## src/rtl/fb_pkg.sv

```systemverilog
// Shared constants, state encoding and pixel packing for the frame-buffer writer.
package fb_pkg;
  localparam int unsigned HSIZE        = 640;
  localparam int unsigned VSIZE        = 480;
  localparam int unsigned ADDR_W       = 19;
  localparam int unsigned XW           = 10;
  localparam int unsigned YW           = 9;
  localparam int unsigned REVERSE_BASE = (VSIZE - 1) * HSIZE;

  typedef enum logic {
    ST_IDLE   = 1'b0,
    ST_ACTIVE = 1'b1
  } state_e;

  // RGB888 -> RGB565 by truncating the low bits of each channel.
  function automatic logic [15:0] pack565(input logic [23:0] rgb);
    return {rgb[23:19], rgb[15:10], rgb[7:3]};
  endfunction
endpackage

```

## src/rtl/fb_addr_gen.sv

```systemverilog
// Pixel/line counters and line base register; flip mode walks lines bottom-up.
module fb_addr_gen
  import fb_pkg::ADDR_W, fb_pkg::XW, fb_pkg::YW;
#(
  parameter int unsigned HSIZE = fb_pkg::HSIZE,
  parameter int unsigned VSIZE = fb_pkg::VSIZE
) (
  input  logic              clk_i,
  input  logic              rst_ni,
  input  logic              step_i,
  input  logic              sof_i,
  input  logic              eol_i,
  input  logic              flip_i,
  output logic [ADDR_W-1:0] addr_o,
  output logic [XW-1:0]     x_o,
  output logic [YW-1:0]     y_o,
  output logic              line_end_o,
  output logic              frame_end_o,
  output logic              line_err_o
);
  localparam logic [ADDR_W-1:0] H_STEP   = ADDR_W'(HSIZE);
  localparam logic [ADDR_W-1:0] REV_BASE = ADDR_W'((VSIZE - 1) * HSIZE);
  localparam logic [XW-1:0]     X_LAST   = XW'(HSIZE - 1);
  localparam logic [YW-1:0]     Y_LAST   = YW'(VSIZE - 1);

  logic [XW-1:0]     x_q, x_d, x_cur;
  logic [YW-1:0]     y_q, y_d, y_cur;
  logic [ADDR_W-1:0] base_q, base_d, base_cur;
  logic              flip_q, flip_d, flip_cur;
  logic              x_at_last;

  // A SOF beat is positioned as if the counters were already at the frame origin.
  always_comb begin
    x_cur    = sof_i ? '0 : x_q;
    y_cur    = sof_i ? '0 : y_q;
    flip_cur = sof_i ? flip_i : flip_q;
    base_cur = sof_i ? (flip_i ? REV_BASE : '0) : base_q;

    x_at_last   = (x_cur == X_LAST);
    line_end_o  = eol_i | x_at_last;
    frame_end_o = line_end_o & (y_cur == Y_LAST);
    line_err_o  = eol_i ^ x_at_last;
    addr_o      = base_cur + ADDR_W'(x_cur);

    x_d    = x_q;
    y_d    = y_q;
    base_d = base_q;
    flip_d = flip_q;
    if (step_i) begin
      flip_d = flip_cur;
      if (frame_end_o) begin
        x_d    = '0;
        y_d    = '0;
        base_d = '0;
      end else if (line_end_o) begin
        x_d    = '0;
        y_d    = y_cur + YW'(1);
        base_d = flip_cur ? (base_cur - H_STEP) : (base_cur + H_STEP);
      end else begin
        x_d    = x_cur + XW'(1);
        y_d    = y_cur;
        base_d = base_cur;
      end
    end
  end

  always_ff @(posedge clk_i) begin
    if (!rst_ni) begin
      x_q    <= '0;
      y_q    <= '0;
      base_q <= '0;
      flip_q <= 1'b0;
    end else begin
      x_q    <= x_d;
      y_q    <= y_d;
      base_q <= base_d;
      flip_q <= flip_d;
    end
  end

  assign x_o = x_q;
  assign y_o = y_q;
endmodule

```

## src/rtl/fb_writer.sv

```systemverilog
// Streams RGB888 pixel beats into an RGB565 frame buffer with optional vertical flip.
module fb_writer
  import fb_pkg::ADDR_W, fb_pkg::XW, fb_pkg::YW, fb_pkg::state_e, fb_pkg::ST_IDLE,
         fb_pkg::ST_ACTIVE, fb_pkg::pack565;
#(
  parameter int unsigned HSIZE = fb_pkg::HSIZE,
  parameter int unsigned VSIZE = fb_pkg::VSIZE
) (
  input  logic              CLK,
  input  logic              RESET_N,
  input  logic              S_VALID,
  output logic              S_READY,
  input  logic [23:0]       S_DATA,
  input  logic              S_SOF,
  input  logic              S_EOL,
  input  logic              FREEZE,
  input  logic              Reverse_SW,
  output logic              BRAMWE,
  output logic [ADDR_W-1:0] BRAMWADDR,
  output logic [15:0]       BRAMWDATA,
  output logic              FRAME_DONE,
  output logic              ERR_LINE,
  output logic              ERR_SYNC
);
  state_e state_q, state_d;

  logic              xfer, wr, sync_err;
  logic [ADDR_W-1:0] addr;
  logic [XW-1:0]     x_cnt;
  logic [YW-1:0]     y_cnt;
  logic              line_end, frame_end, line_err;

  logic              we_q, we_d;
  logic [ADDR_W-1:0] waddr_q, waddr_d;
  logic [15:0]       wdata_q, wdata_d;
  logic              done_q, done_d;
  logic              err_line_q, err_line_d;
  logic              err_sync_q, err_sync_d;

  assign S_READY = !FREEZE;
  assign xfer    = S_VALID & S_READY;
  assign wr      = xfer & (S_SOF | (state_q == ST_ACTIVE));
  assign sync_err = xfer & S_SOF & (state_q == ST_ACTIVE) & ((x_cnt != '0) | (y_cnt != '0));

  fb_addr_gen #(
    .HSIZE(HSIZE),
    .VSIZE(VSIZE)
  ) u_addr_gen (
    .clk_i      (CLK),
    .rst_ni     (RESET_N),
    .step_i     (wr),
    .sof_i      (S_SOF),
    .eol_i      (S_EOL),
    .flip_i     (Reverse_SW),
    .addr_o     (addr),
    .x_o        (x_cnt),
    .y_o        (y_cnt),
    .line_end_o (line_end),
    .frame_end_o(frame_end),
    .line_err_o (line_err)
  );

  always_comb begin
    state_d    = state_q;
    we_d       = wr;
    waddr_d    = waddr_q;
    wdata_d    = wdata_q;
    done_d     = wr & frame_end;
    err_line_d = err_line_q | (wr & line_err);
    err_sync_d = err_sync_q | sync_err;
    if (wr) begin
      waddr_d = addr;
      wdata_d = pack565(S_DATA);
      state_d = frame_end ? ST_IDLE : ST_ACTIVE;
    end
  end

  always_ff @(posedge CLK) begin
    if (!RESET_N) begin
      state_q    <= ST_IDLE;
      we_q       <= 1'b0;
      waddr_q    <= '0;
      wdata_q    <= '0;
      done_q     <= 1'b0;
      err_line_q <= 1'b0;
      err_sync_q <= 1'b0;
    end else begin
      state_q    <= state_d;
      we_q       <= we_d;
      waddr_q    <= waddr_d;
      wdata_q    <= wdata_d;
      done_q     <= done_d;
      err_line_q <= err_line_d;
      err_sync_q <= err_sync_d;
    end
  end

  assign BRAMWE     = we_q;
  assign BRAMWADDR  = waddr_q;
  assign BRAMWDATA  = wdata_q;
  assign FRAME_DONE = done_q;
  assign ERR_LINE   = err_line_q;
  assign ERR_SYNC   = err_sync_q;
endmodule

```

## config.mk

```make
export PLATFORM = ihp-sg13g2
export DESIGN_NAME = fb_writer
export DESIGN_NICKNAME = d
export VERILOG_FILES = /design/src/rtl/fb_pkg.sv /design/src/rtl/fb_addr_gen.sv /design/src/rtl/fb_writer.sv
export SDC_FILE = /design/constraint.sdc
export NUM_CORES = 1
export LEC_CHECK = 0
export BUFFER_PORTS_ARGS = -buffer_cell sg13g2_buf_4
export CORE_ASPECT_RATIO = 0.6
export CORE_MARGIN = 20
export CORE_UTILIZATION = 59
export DETAILED_ROUTE_END_ITERATION = 10
export PLACE_DENSITY = 0.81
export SLEW_MARGIN = 40
export SYNTH_ARGS = -nofsm -noshare
export SYNTH_HDL_FRONTEND = slang
export SYNTH_SLANG_ARGS = --single-unit
```

## constraint.sdc

```tcl
create_clock -name CLK -period 2.6 [get_ports CLK]
set_input_delay 0.52 -clock CLK [delete_from_list [all_inputs] [get_ports CLK]]
set_output_delay 0.52 -clock CLK [all_outputs]
set_load 0.05 [all_outputs]
```

; Yosys cells after proc, flatten, opt, wreduce, memory -nomap -nowiden
; Index checks and enable logic that the tools add are counted.
[word_totals]
ff_bits = 79
[op_classes]
n_addsub = 5
n_eq_ne = 2
muxes = 13
n_bitwise = 14
reduce_logical = 3
[op_table]
columns = cell, count
row1 = 19-bit 2-to-1 mux, 5
row2 = 10-bit 2-to-1 mux, 3
row3 = 9-bit 2-to-1 mux, 3
row4 = 19-bit by 10-bit adder with 19-bit output, 1
row5 = "19-bit by 10-bit adder with 19-bit output, second input constant", 1
row6 = "19-bit by 10-bit subtractor with 19-bit output, second input constant", 1
row7 = "10-bit by 1-bit adder with 10-bit output, second input constant", 1
row8 = "10-bit equality test, second input constant", 1
row9 = 10-bit nonzero test, 1
row10 = "9-bit by 1-bit adder with 9-bit output, second input constant", 1
row11 = "9-bit equality test, second input constant", 1
row12 = 9-bit nonzero test, 1
row13 = 1-bit AND, 8
row14 = 1-bit bitwise OR, 5
row15 = 1-bit 2-to-1 mux, 2
row16 = 1-bit logical NOT, 1
row17 = 1-bit XOR, 1

; Logic depth before layout (Yosys ltp)
; Gate-level depths: netlist of run 1.
[depth]
ltp_word = 6
mapped_depth = 12

; Cells and area by module
; A second synthesis of run 1 with hierarchy kept.
[hier_totals]
cells_unflattened = 729
area_unflattened_um2 = 10263.3
[modules_own_cells]
columns = module, n_inst, cells_each, area_per_inst_um2, seq_area_each_um2
row1 = fb_addr_gen, 1, 538, 6899.4, 1910.6
row2 = fb_writer, 1, 191, 3363.9, 1959.6

; Worst setup path before layout of run 1
; No wires, ideal clock.
[synth_path]
kind = input port to flip-flop
start = input port S_SOF
end = register u_addr_gen.y_q[7], in the netlist u_addr_gen.y_o[7]
setup_ps = 119
arrival_ps = 1885
setup_slack_ps = 596
cell_stages = 11
path_buffers = 3
cell_sequence = nand2b_1 -> nor4_2 -> a21o_2 -> buf_8 -> and4_1 -> buf_8 -> and2_2 -> buf_8 -> nand3_1 -> a21o_1 -> a21o_1
[synth_between]
elab_chain_len = 5
[synth_rtl]
columns = item, line
row1 = from (decl), fb_writer.sv:14  ; input logic S_SOF,
row2 = branches (longest 5 deep; another with 9-bit by 1-bit adder with 9-bit output), n/a
row3 = to (signal assigned), fb_addr_gen.sv:75  ; y_q <= y_d;
row4 = to (decl), fb_addr_gen.sv:27  ; logic [YW-1:0] y_q, y_d, y_cur;
; Parallel ways; which one is timed is not known.
; A chain may end at the register's enable or synchronous reset.

; Final worst setup path of run 1
[layout_path]
start = input port S_SOF
end = register u_addr_gen.base_q[16]
[layout_between]
elab_chain_len = 5
[layout_rtl]
columns = item, line
row1 = 19-bit 2-to-1 mux / 10-bit 2-to-1 mux (equally long branches), "fb_addr_gen.sv:37, fb_addr_gen.sv:34"
row2 = 19-bit by 10-bit adder with 19-bit output (tied with other cells), fb_addr_gen.sv:58  ; base_d = flip_cur ? (base_cur - H_STEP) : (base_cur + H_STEP);
row3 = 19-bit 2-to-1 mux / 1-bit bitwise OR (equally long branches), "fb_addr_gen.sv:58, fb_addr_gen.sv:40"
row4 = 19-bit 2-to-1 mux / 1-bit AND (equally long branches), "fb_addr_gen.sv:55, fb_addr_gen.sv:41"
row5 = 19-bit 2-to-1 mux, fb_addr_gen.sv:51  ; if (frame_end_o) begin
row6 = to (signal assigned), fb_addr_gen.sv:76  ; base_q <= base_d;
row7 = to (decl), fb_addr_gen.sv:28  ; logic [ADDR_W-1:0] base_q, base_d, base_cur;
; Several ways; a longest one is shown, not always the timed one.

==> impl_metrics.py, run 1 <==
metrics = {
    "clock_tree": {
        "clock_latency_ns": 0.29,
        "tritoncts": "built",
        "cts_buffer_depth": 2,
        "cts_root_buffer": "buf_8",
        "postCtsHoldBufs": 0,
        "numCtsBuffers": 17,
        "htreeDepth": 4,
        "clock_sinks": 79,
        "path_clk_slew_ns": 0.03,
        "post_cts_resized": 0,
        "cts_setup_buffers": 0,
    },
    "yosys": {
        "netlist_instances": 642,
        "synth_cell_types": 38,
        "syn_area_sq_um": 9220,
        "synth.avg_cell_area_sq_um": 14.4,
        "yosysWarnings": 1,
        "ys_ff_latch": 79,
        "ys_seq_area_share_pct": 42.0,
    },
    "sta": {
        "period_share_pct": 77.1,
        "worst_pin_slew_ns": 0.440,
        "fin_setup_tns_ns": 0,
        "max_freq_mhz": 499,
        "slew_violations": 0,
        "rsz0062_at_grt": "false",
        "setup_viol": 0,
        "hold_violations": 0,
        "slew_headroom_pct": 82.5,
        "post-route-min-period_ns": 2.00,
        "drv_fanout": 1,
        "setup_ws_ns": 0.595,
        "clock-skew-final_ns": 0.00567,
    },
    "floorplanning": {
        "die_w_microns": 201,
        "taps": 0,
        "die_y_microns": 137,
        "start_util_pct": 63.2,
        "rows": 24,
        "ios": 71,
        "dieArea_sq_um": 27600,
        "coreArea_sq_um": 14600,
    },
    "pwr": {
        "vdd_ir_drop_max_mv": 10.8,
        "powerDensity_nw_per_um2": 286,
        "total_power_mw": 3.22,
        "p_leak_nw": 282,
    },
    "grt": {
        "grt_max_degree": 17,
        "grt-ovfl-total": 0,
        "grt_pass1_wl_microns": 32200,
        "grtUsageTotal_pct": 9.96,
        "antenna_found_initial": 0,
        "grt_pass1_vias": 4916,
    },
    "layout": {
        "fillers": 632,
        "drive_above_1_share_pct": 11.7,
        "area_growth_pct": 22.5,
        "final_cell_mix": "nand2_1 (91), dfrbpq_1 (79), tiehi (79), buf_4 (62), a21oi_1 (59)",
        "n_antenna_cell": 0,
        "final_common_cell": "nand2_1",
        "multi_input_area_sq_um": 4640,
        "ff_latch_area_sq_um": 3870,
        "final_cells": 803,
        "fin_nets": 835,
    },
    "worst_hold_path": {
        "holdPathEnd": "u_addr_gen.base_q[10]",
        "hold_class": "flip-flop to flip-flop",
        "min_from": "u_addr_gen.base_q[10]",
        "whs_path_depth": 2,
    },
    "detailed_routing": {
        "wl_per_cell_microns": 25.6,
        "drcViolationCount": 0,
        "drt-total-wl_microns": 20600,
        "ant_nets": 0,
        "drt_iter0_markers": 403,
        "dr_total_vias": 5022,
        "viasPerCell": 6.25,
        "drt_pass1_iterations": 4,
    },
    "worst_setup_path": {
        "crit_type": "primary input to flip-flop",
        "critPathCaptureType": "flip-flop",
        "reg2reg_depth": 8,
        "reg2reg_from": "u_addr_gen.x_o[3]",
        "timing.rr.end": "BRAMWADDR[11]",
        "path_max_fanout": 8,
        "r2r_slack_ns": 0.69,
        "crit_arrival_ns": 2.16,
        "cp-start-kind": "primary input",
        "cp.required_ns": 2.75,
    },
    "flow_run": {
        "maxCapViolations": 0,
    },
    "placed_design": {
        "routabilityCongestion": 0.539,
        "dpl.cell_count": 785,
        "place.detailed.hpwl_microns": 16100,
        "dp_slack_ns": 0.383,
        "numPortBuffers": 62,
    },
    "status": {
        "status": "finished, violations left",
        "failed_checks": "max-fanout violations",
    },
}
==> metal layers <==
metal,GRT usage (%),up-vias,routed length [microns]
Metal1,-,2510,-
Metal3,17.5,219,9800
Metal4,0.0470,9,862
Metal2,22.5,2284,9810
Metal5,0.180,-,111
==> Yosys cell counts (all sizes together) <==
| cell | n | area, sq um |
|---|---|---|
| mux2 | 8 | 145 |
| xnor2 | 18 | 261 |
| nand3b | 5 | 63.5 |
| or2 | 6 | 54.4 |
| nor3 | 23 | 209 |
| dfrbpq | 79 | 3870 |
| nand4 | 13 | 142 |
| nor4 | 12 | 142 |
| a22oi | 21 | 228 |
| tiehi | 1 | 7.26 |
| nand2 | 95 | 704 |
| nor2b | 13 | 118 |
| a21oi | 62 | 579 |
| nand3 | 25 | 227 |
| o21ai | 55 | 499 |
| or4 | 1 | 14.5 |
| inv | 21 | 114 |
| and4 | 1 | 14.5 |
| and3 | 6 | 76.2 |
| a21o | 18 | 230 |
| buf | 57 | 591 |
| nand2b | 9 | 81.6 |
| xor2 | 10 | 145 |
| nor2 | 58 | 425 |
| and2 | 15 | 138 |
| a221oi | 8 | 116 |
| or3 | 2 | 25.4 |
==> worst max-delay path, cell delays in order <==
cell	delay [ns]
buf_4	0.07
buf_2	0.12
buf_1	0.18
nor2b_1	0.12
and2_1	0.19
a21o_1	0.14
nand4_1	0.28
and3_1	0.17
nor3_1	0.13
mux2_1	0.19
o21ai_1	0.04
==> state kept, by name, indices dropped and copies added, names as in the netlist <==
register           flops
BRAMWADDR             19
u_addr_gen.base_q     19
BRAMWDATA             16
u_addr_gen.x_o        10
u_addr_gen.y_o         9
BRAMWE                 1
ERR_LINE               1
ERR_SYNC               1
FRAME_DONE             1
state_q                1
u_addr_gen.flip_q      1
==> where the power goes <==
group          switching, mW  total [mW]  internal [mW]
logic                  0.142       0.216         0.0737
clock network          0.398        1.32          0.920
registers             0.0134        1.69           1.68
==> final cells by class <==
| type | instances | area share (%) |
|---|---|---|
| Clock buffer | 17 | 6.64 |
| Inverter | 21 | 1.01 |
| Timing Repair Buffer | 122 | 11.9 |
| Sequential cell | 79 | 34.3 |
| Tie cell | 79 | 5.08 |
| Clock inverter | 1 | 0.0482 |
| Multi-Input combinational cell | 484 | 41.1 |
==> kinds of logic (layout without fill, tap and decap cells) <==
| group | count (synthesis) | count (layout) | synth area share (%) |
|---|---|---|---|
| and+or+nand+nor | 284 | 284 | 26.4 |
| AOI/OAI and AO/OA | 164 | 164 | 17.9 |
| DFF | 79 | 79 | 42.0 |
| buffers and inverters | 78 | 161 | 7.66 |
| xor gates and xnor gates | 28 | 28 | 4.41 |
| muxes | 8 | 8 | 1.57 |
| other | 1 | 79 | 0.0787 |
==> worst max path at each step <==
stage | endpoint | startpoint | slack [ns] | depth (start not counted)
after floorplan | u_addr_gen.y_o[7] | S_SOF | 0.60 | 11
final | u_addr_gen.base_q[16] | S_SOF | 0.60 | 11
after CTS | u_addr_gen.base_q[16] | S_SOF | 0.68 | 11
after detailed placement | u_addr_gen.base_q[16] | S_SOF | 0.38 | 11
after global routing | u_addr_gen.base_q[16] | S_SOF | 0.55 | 11
after global placement | u_addr_gen.base_q[9] | S_SOF | 0.44 | 10
==> per-stage QoR <==
stage	instance area, sq um	utilization (%)	hold WS, ns
final	11300	77.4	0.280
after global routing	11300	77.4	0.307
after CTS	11300	77.4	0.283
after detailed placement	10500	72.2	0.275
after global placement	10500	72.2	0.274
after floorplan	9790	-	0.283
Note: power is estimated with default switching activity, not from simulation.
==> inputs of run 2 (changes only) <==
--- a/config.mk
+++ b/config.mk
@@ -8,9 +8,9 @@
 export BUFFER_PORTS_ARGS = -buffer_cell sg13g2_buf_4
 export CORE_ASPECT_RATIO = 0.6
 export CORE_MARGIN = 20
-export CORE_UTILIZATION = 59
+export CORE_UTILIZATION = 53
 export DETAILED_ROUTE_END_ITERATION = 10
-export PLACE_DENSITY = 0.81
+export PLACE_DENSITY = 0.77
 export SLEW_MARGIN = 40
 export SYNTH_ARGS = -nofsm -noshare
 export SYNTH_HDL_FRONTEND = slang
==> constraint.sdc (replaced) <==
create_clock -name CLK -period 1.8 [get_ports CLK]
set_input_delay 0.36 -clock CLK [delete_from_list [all_inputs] [get_ports CLK]]
set_output_delay 0.36 -clock CLK [all_outputs]
set_load 0.05 [all_outputs]
==> impl_metrics.py, run 2 (synthesized netlist as in run 1, its figures left out) <==
metrics = {
    "pwr": {
        "total_power_mw": 4.67,
        "powerDensity_nw_per_um2": 401,
        "vdd_ir_drop_max_mv": 16.8,
        "p_leak_nw": 389,
    },
    "worst_setup_path": {
        "r2r_slack_ns": 0.09,
        "reg2reg_from": "u_addr_gen.x_o[3]",
        "cpPeakStageDelay_ns": 0.31,
        "path_max_fanout": 8,
        "critPathCaptureType": "flip-flop",
        "crit_type": "flip-flop to flip-flop",
        "crit_chain": "a221oi_1, a221oi_1, or3_1, a21oi_2, buf_1, o21ai_1, buf_2, xnor2_1, o21ai_1",
        "cp-start-kind": "flip-flop",
        "slowest_stage": "a221oi_1",
        "crit_arrival_ns": 1.87,
        "cp.required_ns": 1.97,
        "reg2reg_depth": 9,
        "timing.rr.end": "BRAMWADDR[12]",
    },
    "layout": {
        "final_cell_mix": "nand2_1 (91), buf_1 (82), tiehi (79), dfrbpq_1 (78), buf_4 (63)",
        "final_cells": 841,
        "fillers": 812,
        "drive_above_1_share_pct": 12.8,
        "final_common_cell": "nand2_1",
        "fin_nets": 873,
        "area_growth_pct": 26.2,
        "n_antenna_cell": 0,
    },
    "floorplanning": {
        "rows": 26,
        "dieArea_sq_um": 29900,
        "coreArea_sq_um": 16700,
        "ios": 71,
        "die_w_microns": 210,
        "die_y_microns": 142,
        "taps": 0,
        "start_util_pct": 55.2,
    },
    "clock_tree": {
        "htreeDepth": 4,
        "path_clk_slew_ns": 0.03,
        "tritoncts": "built",
        "cts_root_buffer": "buf_8",
        "clock_sinks": 79,
        "numCtsBuffers": 17,
        "cts_buffer_depth": 2,
        "clock_latency_ns": 0.30,
    },
    "placed_design": {
        "dp_slack_ns": -0.0126,
        "numPortBuffers": 62,
        "dpl.cell_count": 818,
        "place.detailed.hpwl_microns": 16300,
        "routabilityCongestion": 0.542,
    },
    "sta": {
        "setup_ws_ns": 0.0930,
        "hold_violations": 0,
        "setup_viol": 0,
        "post-route-min-period_ns": 1.71,
        "clock-skew-final_ns": 0.00995,
        "period_share_pct": 94.8,
        "fin_setup_tns_ns": 0,
        "rsz0062_at_grt": "false",
        "slew_headroom_pct": 87.2,
        "whs_ns": 0.236,
        "drv_fanout": 1,
        "max_freq_mhz": 586,
        "slew_violations": 0,
        "worst_pin_slew_ns": 0.320,
    },
    "grt": {
        "grtUsageTotal_pct": 9.56,
        "antenna_found_initial": 0,
        "grt_pass1_wl_microns": 33100,
        "grt-ovfl-total": 0,
        "grt_pass1_vias": 5103,
        "grt_max_degree": 17,
    },
    "worst_hold_path": {
        "hold_class": "primary input to flip-flop",
        "holdPathEnd": "BRAMWDATA[0]",
        "min_from": "S_DATA[3]",
        "whs_path_depth": 3,
    },
    "detailed_routing": {
        "drt-total-wl_microns": 20900,
        "dr_total_vias": 5074,
        "viasPerCell": 6.03,
        "drcViolationCount": 0,
        "drt_pass1_iterations": 4,
        "ant_nets": 0,
        "wl_per_cell_microns": 24.9,
        "drt_iter0_markers": 361,
    },
    "status": {
        "status": "finished, violations left",
        "failed_checks": "max-fanout violations",
    },
    "flow_run": {
        "maxCapViolations": 0,
    },
}
-- run 2: cell count changes in the layout (fill, tap and decap cells not counted) --
cell / change
buf_1: +25
buf_2: +9
buf_4: +1
buf_8: +3
dfrbpq_1: -1
dfrbpq_2: +1
-- run 2: critical path: cells and delay by family, from the launching register on --
kind / cells / cell delay (ns)
xor+xnor: 1 / 0.13
flops: 1 / 0.25
compound gates: 5 / 0.79
buf+inv: 2 / 0.22
simple gates: 1 / 0.20
-- run 2: area by class of cell --
cell class	count	area, sq um	area share (%)
Clock buffer	17	749	6.44
Clock inverter	1	5.44	0.0468
Inverter	21	114	0.982
Multi-Input combinational cell	484	4640	39.8
Sequential cell	79	3870	33.3
Tie cell	79	573	4.93
Timing Repair Buffer	160	1690	14.5
-- run 2: where the power goes --
part / internal [mW] / total [mW] / switching [mW]
clock network: 1.33 / 1.90 / 0.574
registers: 2.42 / 2.44 / 0.0199
logic: 0.116 / 0.322 / 0.206
-- run 2: how the worst max path moves through the flow --
stage                           start              endpoint  slack, ns  depth (start not counted)
global placement                S_SOF     u_addr_gen.y_o[7]       0.02                          9
finish              u_addr_gen.x_o[3]         BRAMWADDR[12]       0.09                          9
global route        u_addr_gen.x_o[2]         BRAMWADDR[12]       0.01                          9
detailed placement              S_SOF  u_addr_gen.base_q[0]      -0.01                          9
CTS                 u_addr_gen.x_o[1]         BRAMWADDR[17]      0.005                          8
floorplan                       S_SOF     u_addr_gen.y_o[7]      0.001                         11
-- run 2: layer usage --
metal	global-route usage (%)	vias up	routed length, microns
Metal5	0	-	13
Metal3	16.5	192	10100
Metal4	0.108	5	828
Metal2	22.4	2279	9980
Metal1	-	2598	-
-- run 2: per-stage QoR --
stage               cell area, sq um  utilization (%)
finish                         11600             69.7
global route                   11600             69.7
CTS                            11600             69.4
detailed placement             10800             64.9
global placement               10800             64.9
floorplan                       9790                -
-- run 2: timing repair --
action / 4_1_cts / 5_1_grt
hold endpoints to repair: 0 / 0
setup buffers: 0 / 5
resized for setup: 0 / 2
pin swaps: 1 / 3
hold buffers: 0 / 0
setup endpoints to repair: 1 / 10
==> inputs of run 3 (changes only) <==
--- a/config.mk
+++ b/config.mk
@@ -8,10 +8,11 @@
 export BUFFER_PORTS_ARGS = -buffer_cell sg13g2_buf_4
 export CORE_ASPECT_RATIO = 0.6
 export CORE_MARGIN = 20
-export CORE_UTILIZATION = 53
+export CORE_UTILIZATION = 54
 export DETAILED_ROUTE_END_ITERATION = 10
 export PLACE_DENSITY = 0.77
 export SLEW_MARGIN = 40
 export SYNTH_ARGS = -nofsm -noshare
 export SYNTH_HDL_FRONTEND = slang
+export SYNTH_HIERARCHICAL = 1
 export SYNTH_SLANG_ARGS = --single-unit
==> impl_metrics.py, run 3 <==
metrics = {
    "placed_design": {
        "dpl.cell_count": 934,
        "place.detailed.hpwl_microns": 19300,
        "routabilityCongestion": 0.529,
        "dpl-instance-area_sq_um": 11900,
        "numPortBuffers": 62,
    },
    "worst_setup_path": {
        "cp.required_ns": 1.97,
        "reg2reg_from": "u_addr_gen/x_o[1]",
        "cpPeakStageDelay_ns": 0.20,
        "critical-path-top-delay-family": "simple AND/OR/NAND/NOR gates",
        "crit_arrival_ns": 1.97,
        "path_max_fanout": 4,
        "reg2reg_depth": 14,
        "slowest_stage": "dfrbpq_2",
        "worstPathBufferInverterCount": 4,
        "r2r_slack_ns": -0.006,
        "crit_chain": "a22oi_1, o21ai_1, buf_2, nand4_1, nand4_1, buf_1, and3_2, o21ai_1, buf_2, buf_1, nand3_1, and4_1, nand3_1, a21oi_1",
        "crit_type": "flip-flop to flip-flop",
        "critPathCaptureType": "flip-flop",
        "timing.rr.end": "BRAMWADDR[18]",
        "cp-start-kind": "flip-flop",
    },
    "grt": {
        "grt_pass1_wl_microns": 37800,
        "grt-ovfl-total": 0,
        "grt_max_degree": 17,
        "grtUsageTotal_pct": 9.97,
        "gr-usage-metal2_pct": 24.0,
        "grtUsagemetal4_pct": 0.139,
        "grtUsagemetal3_pct": 16.6,
        "grt_pass1_vias": 5865,
        "antenna_found_initial": 0,
        "grt_busiest_layer": "Metal2",
    },
    "worst_hold_path": {
        "hold_class": "primary input to flip-flop",
        "whs_path_depth": 3,
        "holdPathEnd": "BRAMWDATA[3]",
        "min_from": "S_DATA[6]",
    },
    "yosys": {
        "ys_ff_latch": 79,
        "ys_seq_area_share_pct": 37.7,
        "synth.avg_cell_area_sq_um": 14.1,
        "yosysMostFrequentCell": "o21ai_1",
        "netlist_instances": 729,
        "synth_cell_types": 41,
        "yosysWarnings": 4,
        "syn_area_sq_um": 10300,
        "yosys-top-cells-area": "dfrbpq_1 (38%), o21ai_1 (8.2%), a21oi_1 (7.3%)",
        "netlist_top_cells_count": "o21ai_1 (93), a21oi_1 (83), dfrbpq_1 (79), nor2_1 (69), nand3_1 (57)",
        "yosysTopAreaCell": "dfrbpq_1",
        "synth_top_area_share_pct": 37.7,
        "synthFlopType": "dfrbpq_1",
    },
    "layout": {
        "drive_above_1_share_pct": 13.2,
        "multi_input_area_sq_um": 5340,
        "ff_latch_area_sq_um": 3880,
        "area_growth_pct": 25.2,
        "final_cells": 974,
        "n_antenna_cell": 0,
        "fin_nets": 1006,
        "final_area_sq_um": 12800,
        "fillers": 928,
        "final_common_cell": "buf_1",
        "final_cell_mix": "buf_1 (147), o21ai_1 (93), a21oi_1 (81), tiehi (79), dfrbpq_1 (74)",
    },
    "sta": {
        "setup_ws_ns": -0.00618,
        "drv_fanout": 1,
        "slew_violations": 0,
        "hold_violations": 0,
        "rsz0062_at_grt": "true",
        "fin_setup_tns_ns": -0.00618,
        "max_freq_mhz": 554,
        "slew_headroom_pct": 89.2,
        "period_share_pct": 100,
        "whs_ns": 0.242,
        "post-route-min-period_ns": 1.81,
        "setup_viol": 1,
        "worst_pin_slew_ns": 0.271,
        "clock-skew-final_ns": 0.00744,
    },
    "detailed_routing": {
        "dr_total_vias": 6191,
        "drt_pass1_iterations": 4,
        "wl_per_cell_microns": 25.6,
        "dr_wl_metal3_microns": 11400,
        "metal4_wirelength_microns": 1280,
        "metal2_length_microns": 12100,
        "ant_nets": 0,
        "viasPerCell": 6.36,
        "drcViolationCount": 0,
        "drt-total-wl_microns": 24900,
        "drt_iter0_markers": 532,
    },
    "pwr": {
        "p_leak_nw": 399,
        "powerDensity_nw_per_um2": 368,
        "total_power_mw": 4.73,
        "vdd_ir_drop_max_mv": 15.1,
    },
    "clock_tree": {
        "clock_sinks": 79,
        "cts_buffer_depth": 2,
        "cts_root_buffer": "buf_8",
        "numCtsBuffers": 17,
        "tritoncts": "built",
        "htreeDepth": 4,
        "path_clk_slew_ns": 0.03,
        "clock_latency_ns": 0.29,
    },
    "floorplanning": {
        "start_util_pct": 56.6,
        "die_y_microns": 147,
        "rows": 27,
        "taps": 0,
        "dieArea_sq_um": 32000,
        "ios": 71,
        "die_w_microns": 218,
        "coreArea_sq_um": 18100,
    },
    "status": {
        "failed_checks": "max-fanout violations, negative setup slack",
        "status": "finished, violations left",
    },
    "flow_run": {
        "maxCapViolations": 0,
    },
}
## run 3: timing repair
action / in CTS / in global routing
pin swaps: 11 / 26
hold buffers: 0 / 0
resized for setup: 6 / 11
setup buffers: 8 / 16
setup endpoints to repair: 7 / 14
## run 3: where the power goes
group | switching [mW] | internal [mW]
Clock | 0.582 | 1.33
Combinational | 0.255 | 0.131
Sequential | 0.0192 | 2.41
Total | 0.856 | 3.87
## run 3: worst max path at each step
stage,startpoint,to,slack (ns),cells past startpoint
floorplan,S_SOF,BRAMWADDR[15],0.07,11
detailed placement,S_SOF,BRAMWADDR[11],-0.22,12
CTS,u_addr_gen/x_o[3],BRAMWADDR[14],0.005,12
global placement,S_SOF,BRAMWADDR[11],-0.16,12
global route,u_addr_gen/x_o[1],BRAMWADDR[14],-0.12,13
finish,u_addr_gen/x_o[1],BRAMWADDR[18],-0.006,14
## run 3: logic make-up after synthesis
group	Yosys count	synth area share, %
AOI/OAI and AO/OA	217	20.4
DFF	79	37.7
and+or+nand+nor	297	26.7
other	2	0.141
muxes	6	1.06
buffers and inverters	104	10.6
xor gates and xnor gates	24	3.39
## run 3: worst reg2reg max path: cells and delay by family (launching register included)
family | cells | stage delay [ns]
buf+inv | 4 | 0.38
flops | 1 | 0.20
simple gates | 6 | 0.73
compound gates | 4 | 0.37
## run 3: layout make-up
cell class | count | share of cell area, %
flip-flops and latches | 79 | 30.2
inverters | 30 | 1.30
clock inverters | 1 | 0.0424
repair buffers | 224 | 16.6
clock buffers | 17 | 5.83
multi-input cells | 544 | 41.6
tie cells | 79 | 4.46
## run 3: stage by stage
stage,util [%],worst slack (ns)
final,70.9,-0.00618
after CTS,70.1,0.00452
after floorplan,-,0.0724
after global placement,65.5,-0.155
after global routing,70.9,-0.122
after detailed placement,65.5,-0.221
## run 3: metal layers
layer,part of all wire [%],up-vias
Metal3,46,316
Metal5,0.25,-
Metal4,5.2,13
Metal1,-,3032
Metal2,49,2830
